`src/rtl/dispatch_pkg.sv`:
```
// -----------------------------------------------------------------------------
// dispatch_pkg
// Shared definitions for the demux dispatch controller.
//   state_e : controller FSM state (IDLE = no word held, HOLD = one word held)
//   LANES   : number of output lanes
//   SEL_W   : width of the lane index / demux select
// -----------------------------------------------------------------------------
package dispatch_pkg;

    localparam int LANES = 4;
    localparam int SEL_W = 2;

    typedef enum logic {
        IDLE = 1'b0,
        HOLD = 1'b1
    } state_e;

endpackage : dispatch_pkg

```
`src/rtl/two_bits_select_four_demux_module.sv`:
```
// -----------------------------------------------------------------------------
// TWO_BITS_SELECT_FOUR_DEMUX_MODULE
// 1-to-4 demultiplexer: routes the single DATA bit to output bit S; all other
// outputs are 0.
// Ports:
//   DATA : input  1  bit to route
//   S    : input  2  select
//   OUT  : output 4  demuxed bits
// -----------------------------------------------------------------------------
module TWO_BITS_SELECT_FOUR_DEMUX_MODULE (
    input  logic       DATA,
    input  logic [1:0] S,
    output logic [3:0] OUT
);

    always_comb begin
        OUT = 4'b0000;
        case (S)
            2'd0:    OUT[0] = DATA;
            2'd1:    OUT[1] = DATA;
            2'd2:    OUT[2] = DATA;
            default: OUT[3] = DATA;
        endcase
    end

endmodule : TWO_BITS_SELECT_FOUR_DEMUX_MODULE

```
`src/rtl/demux_dispatch_controller.sv`:
```
// -----------------------------------------------------------------------------
// demux_dispatch_controller
// Holds one upstream word and dispatches it to one of four lanes, picking the
// lane round-robin among the enabled lanes. Sustains one word per cycle when
// the selected lane is ready.
//
// Handshake (valid/ready, both sides): a word moves when valid and ready are
// both high at a rising CLK edge. Valid never depends on ready. Once OUT_VALID
// is raised, OUT_DATA and SEL stay fixed until the selected lane takes it.
//
// Ports:
//   CLK        input   1       clock, rising edge
//   RST_N      input   1       asynchronous active-low reset
//   IN_VALID   input   1       upstream word valid
//   IN_DATA    input   DATA_W  upstream word
//   IN_READY   output  1       word accepted this cycle (combinational)
//   LANE_EN    input   4       per-lane dispatch enable
//   OUT_VALID  output  4       one-hot lane valid
//   OUT_DATA   output  DATA_W  held word, shared by all lanes
//   OUT_READY  input   4       per-lane ready (only the selected bit matters)
//   SEL        output  2       selected lane index
//   BUSY       output  1       high in HOLD; this is the FSM state itself
//   LANE_COUNT output  32      4x8-bit per-lane completion counters
//                              (only when DISPATCH_STATS_EN is defined)
//
// Build option: define DISPATCH_STATS_EN to add LANE_COUNT.
// -----------------------------------------------------------------------------
module demux_dispatch_controller
    import dispatch_pkg::*;
#(
    parameter int DATA_W = 8
) (
    input  logic              CLK,
    input  logic              RST_N,
    input  logic              IN_VALID,
    input  logic [DATA_W-1:0] IN_DATA,
    output logic              IN_READY,
    input  logic [LANES-1:0]  LANE_EN,
    output logic [LANES-1:0]  OUT_VALID,
    output logic [DATA_W-1:0] OUT_DATA,
    input  logic [LANES-1:0]  OUT_READY,
    output logic [SEL_W-1:0]  SEL,
    output logic              BUSY
`ifdef DISPATCH_STATS_EN
    ,
    output logic [31:0]       LANE_COUNT
`endif
);

    // First enabled lane searched from start upward, wrapping. Iterating from
    // the far end down lets the nearest hit overwrite the others. If nothing
    // is enabled the result is start, which is never used (no accept then).
    function automatic logic [SEL_W-1:0] rr_pick(input logic [LANES-1:0] en,
                                                 input logic [SEL_W-1:0] start);
        logic [SEL_W-1:0] idx;
        rr_pick = start;
        for (int k = LANES - 1; k >= 0; k--) begin
            idx = start + SEL_W'(k);
            if (en[idx]) begin
                rr_pick = idx;
            end
        end
    endfunction

    state_e              state_q, state_d;
    logic [SEL_W-1:0]    ptr_q,   ptr_d;
    logic [SEL_W-1:0]    sel_q,   sel_d;
    logic [DATA_W-1:0]   data_q,  data_d;

    logic                busy;
    logic                done;
    logic                accept;
    logic [SEL_W-1:0]    search_base;
    logic [SEL_W-1:0]    cand;

    assign busy   = (state_q == HOLD);
    assign done   = busy && OUT_READY[sel_q];
    // A completing lane frees the holding slot in the same cycle, so a new
    // word may be accepted then as well.
    assign IN_READY = (!busy || OUT_READY[sel_q]) && (LANE_EN != '0);
    assign accept   = IN_VALID && IN_READY;

    // On a back-to-back transfer the pointer has not been written yet, so the
    // search starts from the value it is about to take.
    assign search_base = done ? (sel_q + SEL_W'(1)) : ptr_q;
    assign cand        = rr_pick(LANE_EN, search_base);

    always_comb begin
        state_d = state_q;
        ptr_d   = ptr_q;
        sel_d   = sel_q;
        data_d  = data_q;

        if (done) begin
            ptr_d   = sel_q + SEL_W'(1);
            state_d = IDLE;
        end

        if (accept) begin
            state_d = HOLD;
            sel_d   = cand;
            data_d  = IN_DATA;
        end
    end

    always_ff @(posedge CLK or negedge RST_N) begin
        if (!RST_N) begin
            state_q <= IDLE;
            ptr_q   <= '0;
            sel_q   <= '0;
            data_q  <= '0;
        end else begin
            state_q <= state_d;
            ptr_q   <= ptr_d;
            sel_q   <= sel_d;
            data_q  <= data_d;
        end
    end

    assign BUSY     = busy;
    assign SEL      = sel_q;
    assign OUT_DATA = data_q;

    // Valid is derived from the state flop, so it drops as soon as reset
    // asserts, without waiting for a clock edge.
    TWO_BITS_SELECT_FOUR_DEMUX_MODULE u_valid_demux (
        .DATA (busy),
        .S    (sel_q),
        .OUT  (OUT_VALID)
    );

`ifdef DISPATCH_STATS_EN
    logic [7:0] lane_cnt_q [LANES];
    logic [7:0] lane_cnt_d [LANES];

    // 8-bit counters wrap naturally 255 -> 0.
    always_comb begin
        for (int i = 0; i < LANES; i++) begin
            lane_cnt_d[i] = lane_cnt_q[i];
        end
        if (done) begin
            lane_cnt_d[sel_q] = lane_cnt_q[sel_q] + 8'd1;
        end
    end

    always_ff @(posedge CLK or negedge RST_N) begin
        if (!RST_N) begin
            for (int i = 0; i < LANES; i++) begin
                lane_cnt_q[i] <= '0;
            end
        end else begin
            for (int i = 0; i < LANES; i++) begin
                lane_cnt_q[i] <= lane_cnt_d[i];
            end
        end
    end

    assign LANE_COUNT = {lane_cnt_q[3], lane_cnt_q[2], lane_cnt_q[1], lane_cnt_q[0]};
`endif

endmodule : demux_dispatch_controller

```
`config.mk`:
```
export PLATFORM = ihp-sg13g2
export DESIGN_NAME = demux_dispatch_controller
export DESIGN_NICKNAME = d
export VERILOG_FILES = /design/src/rtl/dispatch_pkg.sv /design/src/rtl/two_bits_select_four_demux_module.sv /design/src/rtl/demux_dispatch_controller.sv
export SDC_FILE = /design/constraint.sdc
export NUM_CORES = 1
export LEC_CHECK = 0
export BUFFER_PORTS_ARGS = -buffer_cell sg13g2_buf_2
export CAP_MARGIN = 20
export CORE_AREA = 18 18 81 84
export CTS_BUF_LIST = sg13g2_buf_8
export DETAILED_ROUTE_END_ITERATION = 16
export DIE_AREA = 0 0 99 102
export PLACE_DENSITY = 0.65
export SLEW_MARGIN = 20
export SYNTH_ARGS = -nofsm -noshare
export SYNTH_HDL_FRONTEND = slang
export SYNTH_SLANG_ARGS = --single-unit
```
`constraint.sdc`:
```
create_clock -name CLK -period 1.2 [get_ports CLK]
set_input_delay 0 -clock CLK [delete_from_list [all_inputs] [get_ports CLK]]
set_output_delay 0 -clock CLK [all_outputs]
set_load 0.01 [all_outputs]
```
**Yosys cells after proc, flatten, opt, wreduce, memory -nomap -nowiden**

Index checks and enable logic that the tools add are counted.

- Bits in registers: 13
- Logic and storage cells: 45
- Input port bits: 19

- $add $sub $neg: 4
- Multiplexer cells: 21
- Eq/ne operators: 2
- Reductions and logical operators: 9
- Magnitude comparators: 5

Operator list:

| cell | number |
|---|---|
| $lt 2x3->1 const B | 5 |
| $mux 1 | 11 |
| $bmux 1 s2 | 5 |
| $mux 2 | 5 |
| $add 2x1->2 const B | 2 |
| $add 2x2->2 const B | 2 |
| $reduce_bool 4->1 | 1 |
| $logic_and 1x1->1 | 3 |
| $reduce_or 3->1 | 1 |
| $eq 2x1->1 const B | 1 |
| $eq 2x2->1 const B | 1 |
| $logic_not 2->1 | 1 |
| $reduce_bool 2->1 | 1 |
| $logic_not 1->1 | 1 |
| $logic_or 1x1->1 | 1 |

**Depth between registers and ports, before layout**

Gate-level depths: netlist (run 1).

- Depth in word-level cells: 11
- Gate-level depth with buffers: 8

**By module**

A second synthesis (run 1) with hierarchy kept.

- Cells, all modules: 74
- Area, all modules: 1,349.9 um^2

Modules (own cells, without submodules):

| module | cells an instance | area an instance (um^2) | seq. area each (um^2) | instances |
|---|---|---|---|---|
| demux_dispatch_controller | 68 | 1,288.2 | 636.9 | 1 |
| TWO_BITS_SELECT_FOUR_DEMUX_MODULE | 6 | 61.7 | 0.0 | 1 |

**Worst setup path after synthesis (run 1)**

OpenSTA, ideal clock, no wires.

- Kind: register to register
- Start point: register sel_q[1], in the netlist SEL[1]
- End point: register sel_q[0], in the netlist SEL[0]
- Arrival time: 1.042 ns
- Cell stages (with the launch flop): 8
- Setup slack: 0.039 ns
- Path buffers: 1
- Library setup time: 0.119 ns
- Cells stage by stage: dfrbpq_1 > buf_8 > mux2_2 > a21o_1 > a221oi_1 > nor3_1 > nor4_2 > mux2_1

- Cells in the longest elaborated chain, start to end: 11
- Elaborated cells between the ends (all ways): 23
- Classes of those cells: 4 x add/sub; 15 x mux; 4 x reduce/logical

RTL lines:

| element | RTL line | source |
|---|---|---|
| from (decl) | demux_dispatch_controller.sv:67 | `logic [SEL_W-1:0] sel_q, sel_d;` |
| from (signal assigned) | demux_dispatch_controller.sv:115 | `sel_q <= sel_d;` |
| $bmux 1 s2 | demux_dispatch_controller.sv:77, demux_dispatch_controller.sv:80 |  |
| $mux 1 (implied by the code) | demux_dispatch_controller.sv:77, demux_dispatch_controller.sv:80 |  |
| $logic_and 1x1->1 | demux_dispatch_controller.sv:77 | `assign done = busy && OUT_READY[sel_q];` |
| $mux 2 | - |  |
| $add 2x2->2 | demux_dispatch_controller.sv:58 | `idx = start + SEL_W'(k);` |
| $bmux 1 s2 | demux_dispatch_controller.sv:59 | `if (en[idx]) begin` |
| $mux 1 (implied by the code) | demux_dispatch_controller.sv:59 |  |
| $mux 2 (4 in series) | demux_dispatch_controller.sv:59 |  |

Parallel ways exist; a longest one is shown, timed or not. The select of a mux whose other input is x is not followed.
A chain may end at the register's enable or synchronous reset.

**Worst setup path in the final report (run 1)**

- Start point: register sel_q[1], in the netlist SEL[1]
- End point: register data_q[2], in the netlist OUT_DATA[2]

- Cells in the longest elaborated chain, start to end: 5

RTL lines:

| element | RTL line | source |
|---|---|---|
| $bmux 1 s2 | demux_dispatch_controller.sv:80 | `assign IN_READY = (!busy \|\| OUT_READY[sel_q]) && (LANE_EN != '0);` |
| $mux 1 (implied by the code) | demux_dispatch_controller.sv:80 |  |
| $logic_or 1x1->1 | demux_dispatch_controller.sv:80 |  |
| $logic_and 1x1->1 | demux_dispatch_controller.sv:80 |  |
| $logic_and 1x1->1 | demux_dispatch_controller.sv:81 | `assign accept = IN_VALID && IN_READY;` |
| to (signal assigned) | demux_dispatch_controller.sv:116 | `data_q <= data_d;` |
| to (decl) | demux_dispatch_controller.sv:68 | `logic [DATA_W-1:0] data_q, data_d;` |

Every way passes these cells. The select of a mux whose other input is x is not followed.

==> summary.txt, run 1 <==
Detailed routing
  • Metal2 Routed Length: 1.83 mm
  • WL/cell: 25.4 µm
  • Metal3 Routed Length: 1.49 mm
  • DRT Pass-1 Iters: 4
  • # DRC: 0
  • Metal4 WL: 129 µm
  • Final WL: 3.45 mm
  • Vias/cell: 5.88
  • Total vias in the final route: 800
  • Starting DRC count in detailed routing: 98
  • Post-route ant nets: 0

Synthesis
  • Post-synthesis mux area share: 15.7%
  • Syn Nets: 111
  • Fraction of synthesized cell area in xor and xnor cells: 0%
  • Post-synthesis compound-gate area fraction: 14.4%
  • Avg Cell Area, Syn: 16.7 µm²
  • FF+latch count, synth: 13
  • Synthesized area: 1540 µm²
  • Syn. warnings: 1
  • Largest family of logic cells by synthesized area: simple AND/OR/NAND/NOR gates
  • Syn Inst Count: 92
  • Post-synthesis cell type count: 27
  • Seq/Total Area, Yosys: 41.4%
  • Simple-Gate Fraction of Synth Area: 21.7%

Finish
  • Layout cell share with drive strength beyond 1: 36.0%
  • Most common cell after layout, fill and taps aside: buf_2
  • Fillers: 251
  • Final #Nets: 156
  • # diodes: 0
  • Most frequent cells in the layout: buf_2, dfrbpq_1, inv_1
  • Non-Filler Instances: 136
  • Post-route cell area: 1950 µm²
  • Layout area overhead: 26.5%

Die
  • Tap Count: 0
  • Die Area: 10100 µm²
  • Initial Util: 38.4%
  • Core Region: 4010 µm²
  • Die Span X: 99 µm
  • Die Y: 102 µm
  • I/O pin count: 35
  • Site Rows: 17

GRT
  • Gr ovfl total: 0
  • GRT Total Usage: 4.79%
  • Vias in the first global route: 806
  • Initial antenna violation count: 0
  • Metal4 Track Usage GR: 0%
  • GRT busiest layer: Metal2
  • Metal3 Track Usage GR: 7.47%
  • Metal2 Usage GRT: 12.1%
  • Pin count of the biggest net entering global routing: 9
  • Global-route wire length before repair: 5.34 mm

Worst setup path
  • Worst path required time: 1.21 ns
  • Critical-path top delay cell: mux4_1
  • Crit start category: flip-flop
  • Crit path kind: flip-flop to flip-flop
  • Crit path max-delay family: multiplexers
  • CP Max Fanout: 6
  • CP endpoint kind: flip-flop
  • CP Data Arrival Time: 1.15 ns
  • Slowest cell delay on critical path: 0.28 ns
  • CP Cell Sequence: mux4_1 > nor2_2 > a21oi_2 > and2_1 > buf_2 > mux2_1
  • Buffers & Inverters on Critical Path: 1

Power and ir drop
  • Switching pwr: 0.000651 W
  • Total Power: 0.00220 W
  • Clock share of power: 13.3%
  • Comb pwr share: 42.8%
  • Switching fraction of total power: 29.6%
  • Sequential power share: 43.8%
  • Power Density: 1130 nW/µm²
  • Internal: 0.00155 W
  • Peak VDD IR: 11500 µV
  • Leak Pwr: 138 nW

Place
  • Detailed placer's ending HPWL: 2.91 mm
  • DP Cell Count: 132
  • PortBufs: 34
  • Placed instance area: 1870 µm²
  • RePlAce Congestion: 0.478

Clock tree
  • Later-pin clock latency in the skew report: 0.13 ns
  • Clk root buf: buf_8
  • TritonCTS clock tree: built
  • Post-CTS sizing: 0
  • Post-CTS setup buffers: 0
  • Longest Clk Path Bufs: 2
  • Clock transition at path regs: 0.03 ns
  • Sink Count: 13
  • Hold buffers post-CTS: 0
  • CTS Buf Count: 3
  • Htree depth: 1

Timing
  • WHS: 0.0630 ns
  • Tcrit/Tclk final: 95.1%
  • Fmax: 0.876 GHz
  • Clock skew: 0.00239 ns
  • Final min period: 1.14 ns
  • Final Max Slew Viols: 0
  • Fin. Hold Viols: 0
  • Max-fanout violation count: 0
  • Worst-Margin Slew: 0.194 ns
  • Rel. slew slack: 92.3%
  • RSZ-0062 raised after global routing: false
  • Setup tns final: 0 ns
  • Final setup viols: 0

Run status
  • Status: finished, final reports clean

Job
  • Max_cap viols: 0

Hold path
  • HP Class: input pin to flip-flop
## power groups by stage
stage / logic, W / clock network, W / registers [W]
6_report: 0.000942 / 0.000293 / 0.000964
5_1_grt: 0.00104 / 0.000318 / 0.000983
4_1_cts: 0.000953 / 0.000296 / 0.000961
3_5_place_dp: 0.000948 / 0 / 0.000966
3_3_place_gp: 0.000939 / 0 / 0.000960
2_1_floorplan: 0.000609 / 0 / 0.000965
## flip-flops by register name, summed over array words and instances, names as in the netlist
name / flops
BUSY: 1
OUT_DATA: 8
ptr_q: 2
SEL: 2
## layer usage
layer,up-vias,part of all wire (%)
Metal1,421,-
Metal3,24,43
Metal4,0,3.7
Metal2,355,53
Metal5,-,0
## cells in the mapped netlist, drive strengths merged
cell type / instances / area, µm²
a22oi: 3 / 32.5
or2: 2 / 20.0
nand2b: 2 / 18.1
and2: 6 / 54.4
nand3b: 1 / 12.7
nor3: 5 / 45.4
inv: 9 / 49.0
a21oi: 7 / 68.9
mux2: 11 / 203
o21ai: 3 / 27.2
buf: 3 / 56.2
nand2: 5 / 36.3
and4: 1 / 14.5
nand3: 1 / 9.07
nor4: 1 / 21.8
nor2b: 5 / 45.4
mux4: 1 / 38.1
a21o: 5 / 63.5
or4: 1 / 16.3
nor2: 5 / 39.9
dfrbpq: 13 / 637
a221oi: 2 / 29.0
## final timing paths
kind                                                 to  slack (ns)  depth (start not counted)                    start
worst max-delay path            OUT_DATA[2]$_DFFE_PN0P_        0.06                          6       SEL[1]$_DFFE_PN0P_
worst min-delay path            OUT_DATA[3]$_DFFE_PN0P_        0.06                          2               IN_DATA[3]
worst max register to register  OUT_DATA[2]$_DFFE_PN0P_        0.06                          6       SEL[1]$_DFFE_PN0P_
worst min register to register  OUT_DATA[5]$_DFFE_PN0P_        0.32                          1  OUT_DATA[5]$_DFFE_PN0P_
max in group asynchronous       OUT_DATA[4]$_DFFE_PN0P_        0.81                          2                    RST_N
min in group asynchronous       OUT_DATA[3]$_DFFE_PN0P_        0.12                          1                    RST_N
## layout make-up
| type | count | area [µm²] | share of cell area (%) |
|---|---|---|---|
| Multi-Input combinational cell | 67 | 797 | 40.9 |
| Clock inverter | 1 | 5.44 | 0.280 |
| Clock buffer | 3 | 70.8 | 3.63 |
| Timing Repair Buffer | 43 | 386 | 19.9 |
| Inverter | 9 | 49.0 | 2.52 |
| Sequential cell | 13 | 639 | 32.8 |
## metrics by stage
stage / util [%] / worst slack [ns]
4_1_cts: 48.5 / 0.0108
2_1_floorplan: - / 0.0392
5_1_grt: 48.6 / 0.000333
3_5_place_dp: 46.6 / 0.0222
6_report: 48.6 / 0.0588
3_3_place_gp: 46.6 / 0.0402
## kinds of logic (layout without fill, tap and decap cells)
logic type	count (synthesis)	count (layout)
muxes	12	12
DFF	13	13
and+or+nand+nor	35	35
buffers and inverters	12	56
AOI/OAI and AO/OA	20	20
No activity file was read; power rests on OpenSTA's default activity.
==> inputs of run 2 (changes only) <==
PLACE_DENSITY = default   (was 0.65)
SKIP_LAST_GASP = 1   (was default)
SYNTH_HIERARCHICAL = 1   (was default)
==> run 2 against run 1 <==
  * Final cell count decreased by 5.9%
  * Global-route usage is 0.63 points lower
  * Register-to-register slack better by 0.02 ns
  * Utilization is 2.4 points lower
  * Critical path type unchanged
  * Critical endpoint is now SEL[1]$_DFFE_PN0P_
  * Largest power group unchanged
==> summary.txt, run 2 <==
Worst setup path
  • CP Max Fanout: 8
  • CP Cell Sequence: a21o_1 > a221oi_1 > buf_2 > o21ai_1 > a21o_1 > a221oi_1
  • Buffers & Inverters on Critical Path: 1
  • CP Data Arrival Time: 1.11 ns
  • Slowest cell delay on critical path: 0.21 ns
  • CP endpoint kind: flip-flop
  • Crit path max-delay family: compound AO/OA/AOI/OAI gates
  • CP Launch Point: BUSY$_DFFE_PN0P_
  • Worst path required time: 1.19 ns
  • Worst reg2reg startpoint: BUSY$_DFFE_PN0P_
  • Crit path kind: flip-flop to flip-flop
  • Critical-path top delay cell: dfrbpq_2
  • Crit start category: flip-flop

Timing
  • Final min period: 1.12 ns
  • Setup tns final: 0 ns
  • Final Max Slew Viols: 0
  • Clock skew: 0.00109 ns
  • Rel. slew slack: 91.4%
  • Fin. Hold Viols: 0
  • Fmax: 0.893 GHz
  • RSZ-0062 raised after global routing: true
  • Worst-Margin Slew: 0.216 ns
  • Tcrit/Tclk final: 93.4%
  • Max-fanout violation count: 0
  • Final setup viols: 0

Synthesis
  • Seq/Total Area, Yosys: 47.2%
  • Top-count cell post-synth: dfrbpq_1
  • Commonest cells in the netlist: dfrbpq_1, mux2_1, inv_1, nand2_1
  • Post-synth top area cell: dfrbpq_1
  • Post-synthesis compound-gate area fraction: 12.4%
  • Simple-Gate Fraction of Synth Area: 21.1%
  • Largest family of logic cells by synthesized area: simple AND/OR/NAND/NOR gates
  • Top post-synthesis cells by area: dfrbpq_1, mux2_1, a21o_1, a221oi_1, mux4_1
  • Ys flop type: dfrbpq_1
  • Syn. warnings: 4
  • Avg Cell Area, Syn: 18.2 µm²
  • Syn Nets: 93
  • Area fraction of the dominant cell type after synthesis: 47.2%
  • Syn Inst Count: 74
  • Synthesized area: 1350 µm²
  • Post-synthesis cell type count: 22
  • Fraction of synthesized cell area in xor and xnor cells: 0%
  • Post-synthesis mux area share: 16.3%
  • FF+latch count, synth: 13

Clock tree
  • TritonCTS clock tree: built
  • Htree depth: 1
  • Hold buffers post-CTS: 0
  • Later-pin clock latency in the skew report: 0.13 ns
  • Longest Clk Path Bufs: 2
  • Sink Count: 13
  • Clk root buf: buf_8
  • CTS Buf Count: 3
  • Clock transition at path regs: 0.03 ns

Die
  • I/O pin count: 35
  • Die Area: 10100 µm²
  • Initial Util: 33.7%
  • Die Span X: 99 µm
  • Site Rows: 17
  • Core Region: 4010 µm²
  • Tap Count: 0
  • Die Y: 102 µm

Finish
  • Post-route cell area: 1850 µm²
  • Final #Nets: 148
  • Layout area overhead: 37.1%
  • # diodes: 0
  • Most frequent cells in the layout: buf_2, buf_1, dfrbpq_1
  • Max FFs per register: 8
  • Layout cell share with drive strength beyond 1: 35.9%
  • Most common cell after layout, fill and taps aside: buf_2

Place
  • PortBufs: 34
  • Placed instance area: 1720 µm²
  • Detailed placer's ending HPWL: 2.49 mm
  • RePlAce Congestion: 0.485

Detailed routing
  • DRT Pass-1 Iters: 4
  • Starting DRC count in detailed routing: 82
  • WL/cell: 23.0 µm
  • # DRC: 0
  • Total vias in the final route: 711
  • Vias/cell: 5.55
  • Final WL: 2.94 mm
  • Post-route ant nets: 0

Job
  • Max_cap viols: 0

Power and ir drop
  • Total Power: 0.00210 W
  • Peak VDD IR: 6050 µV
  • Switching pwr: 0.000572 W
  • Sequential power share: 44.9%
  • Switching fraction of total power: 27.3%
  • Clock share of power: 13.7%
  • Leak Pwr: 144 nW
  • Internal: 0.00153 W
  • Power Density: 1130 nW/µm²
  • Comb pwr share: 41.4%

GRT
  • Gr ovfl total: 0
  • Pin count of the biggest net entering global routing: 9
  • Initial antenna violation count: 0
  • Vias in the first global route: 715
  • Global-route wire length before repair: 4.59 mm
  • GRT Total Usage: 4.16%

Run status
  • Status: finished, final reports clean

Hold path
  • HP Class: input pin to flip-flop
  • HP Start: IN_DATA[6]
run 2: cell types whose count changed after synthesis, sizes merged, moves of 2 or more:
| cell | previous run | this run |
|---|---|---|
| inv | 9 | 5 |
| a21oi | 7 | 4 |
| a22oi | 3 | 0 |
| and2 | 6 | 4 |
| and3 | 0 | 2 |
| buf | 3 | 1 |
| nor2 | 5 | 3 |
| nor2b | 5 | 3 |
| nor3 | 5 | 3 |
| or3 | 0 | 2 |
run 2: logic make-up (layout without fill, tap and decap cells):
kind of cell,count (synthesis),count (layout)
AO/OA/AOI/OAI,15,15
buffers and inverters,6,60
flip-flops,13,13
multiplexers,11,11
AND/OR/NAND/NOR,29,29
run 2: per-layer routing:
metal	global-route usage [%]	routed length, µm
Metal4	0	94
Metal2	12.0	1810
Metal5	0	0
Metal3	5.31	1040
run 2: worst paths after layout:
check / slack (ns) / cells past startpoint / endpoint
worst max-delay path: 0.08 / 6 / SEL[1]$_DFFE_PN0P_
worst min-delay path: 0.07 / 2 / OUT_DATA[6]$_DFFE_PN0P_
worst max register to register: 0.08 / 6 / SEL[1]$_DFFE_PN0P_
worst min register to register: 0.31 / 1 / OUT_DATA[1]$_DFFE_PN0P_
max in group asynchronous: 0.83 / 2 / OUT_DATA[6]$_DFFE_PN0P_
min in group asynchronous: 0.09 / 1 / OUT_DATA[5]$_DFFE_PN0P_
run 2: worst reg2reg max path: stages (launching register included):
cell and delay [ns]:
dfrbpq_2 0.21, a21o_1 0.12, a221oi_1 0.18, buf_2 0.16, o21ai_1 0.07, a21o_1 0.12
a221oi_1 0.12
run 2: power by group through the flow:
stage | logic (W) | registers, W | clock network (W)
after floorplan | 0.000435 | 0.000995 | 0
after global placement | 0.000811 | 0.000944 | 0
after detailed placement | 0.000826 | 0.000947 | 0
after CTS | 0.000830 | 0.000943 | 0.000292
after global routing | 0.000953 | 0.000959 | 0.000310
final | 0.000868 | 0.000942 | 0.000288
run 2: what timing repair did:
| item | 4_1_cts | 5_1_grt |
|---|---|---|
| setup endpoints to repair | 0 | 2 |
| gates resized for setup | 0 | 4 |
| setup buffers | 0 | 6 |
run 2: through the flow:
stage	setup slack [ns]	std cells	hold slack [ns]	utilization, %
2_1_floorplan	0.0174	74	0.0970	-
3_3_place_gp	0.0275	118	0.193	43.0
3_5_place_dp	0.0194	118	0.195	43.0
4_1_cts	0.00369	122	0.0617	44.9
5_1_grt	-0.00645	128	0.0612	46.2
6_report	0.0796	128	0.0656	46.2
run 2: area by class of cell:
cell class                 instances  area, µm²
multi-input combinational         55        671
timing repair buffer              51        437
sequential                        13        639
clock inverter                     1       5.44
inverter                           5       27.2
clock buffer                       3       70.8
fill                             251       2160
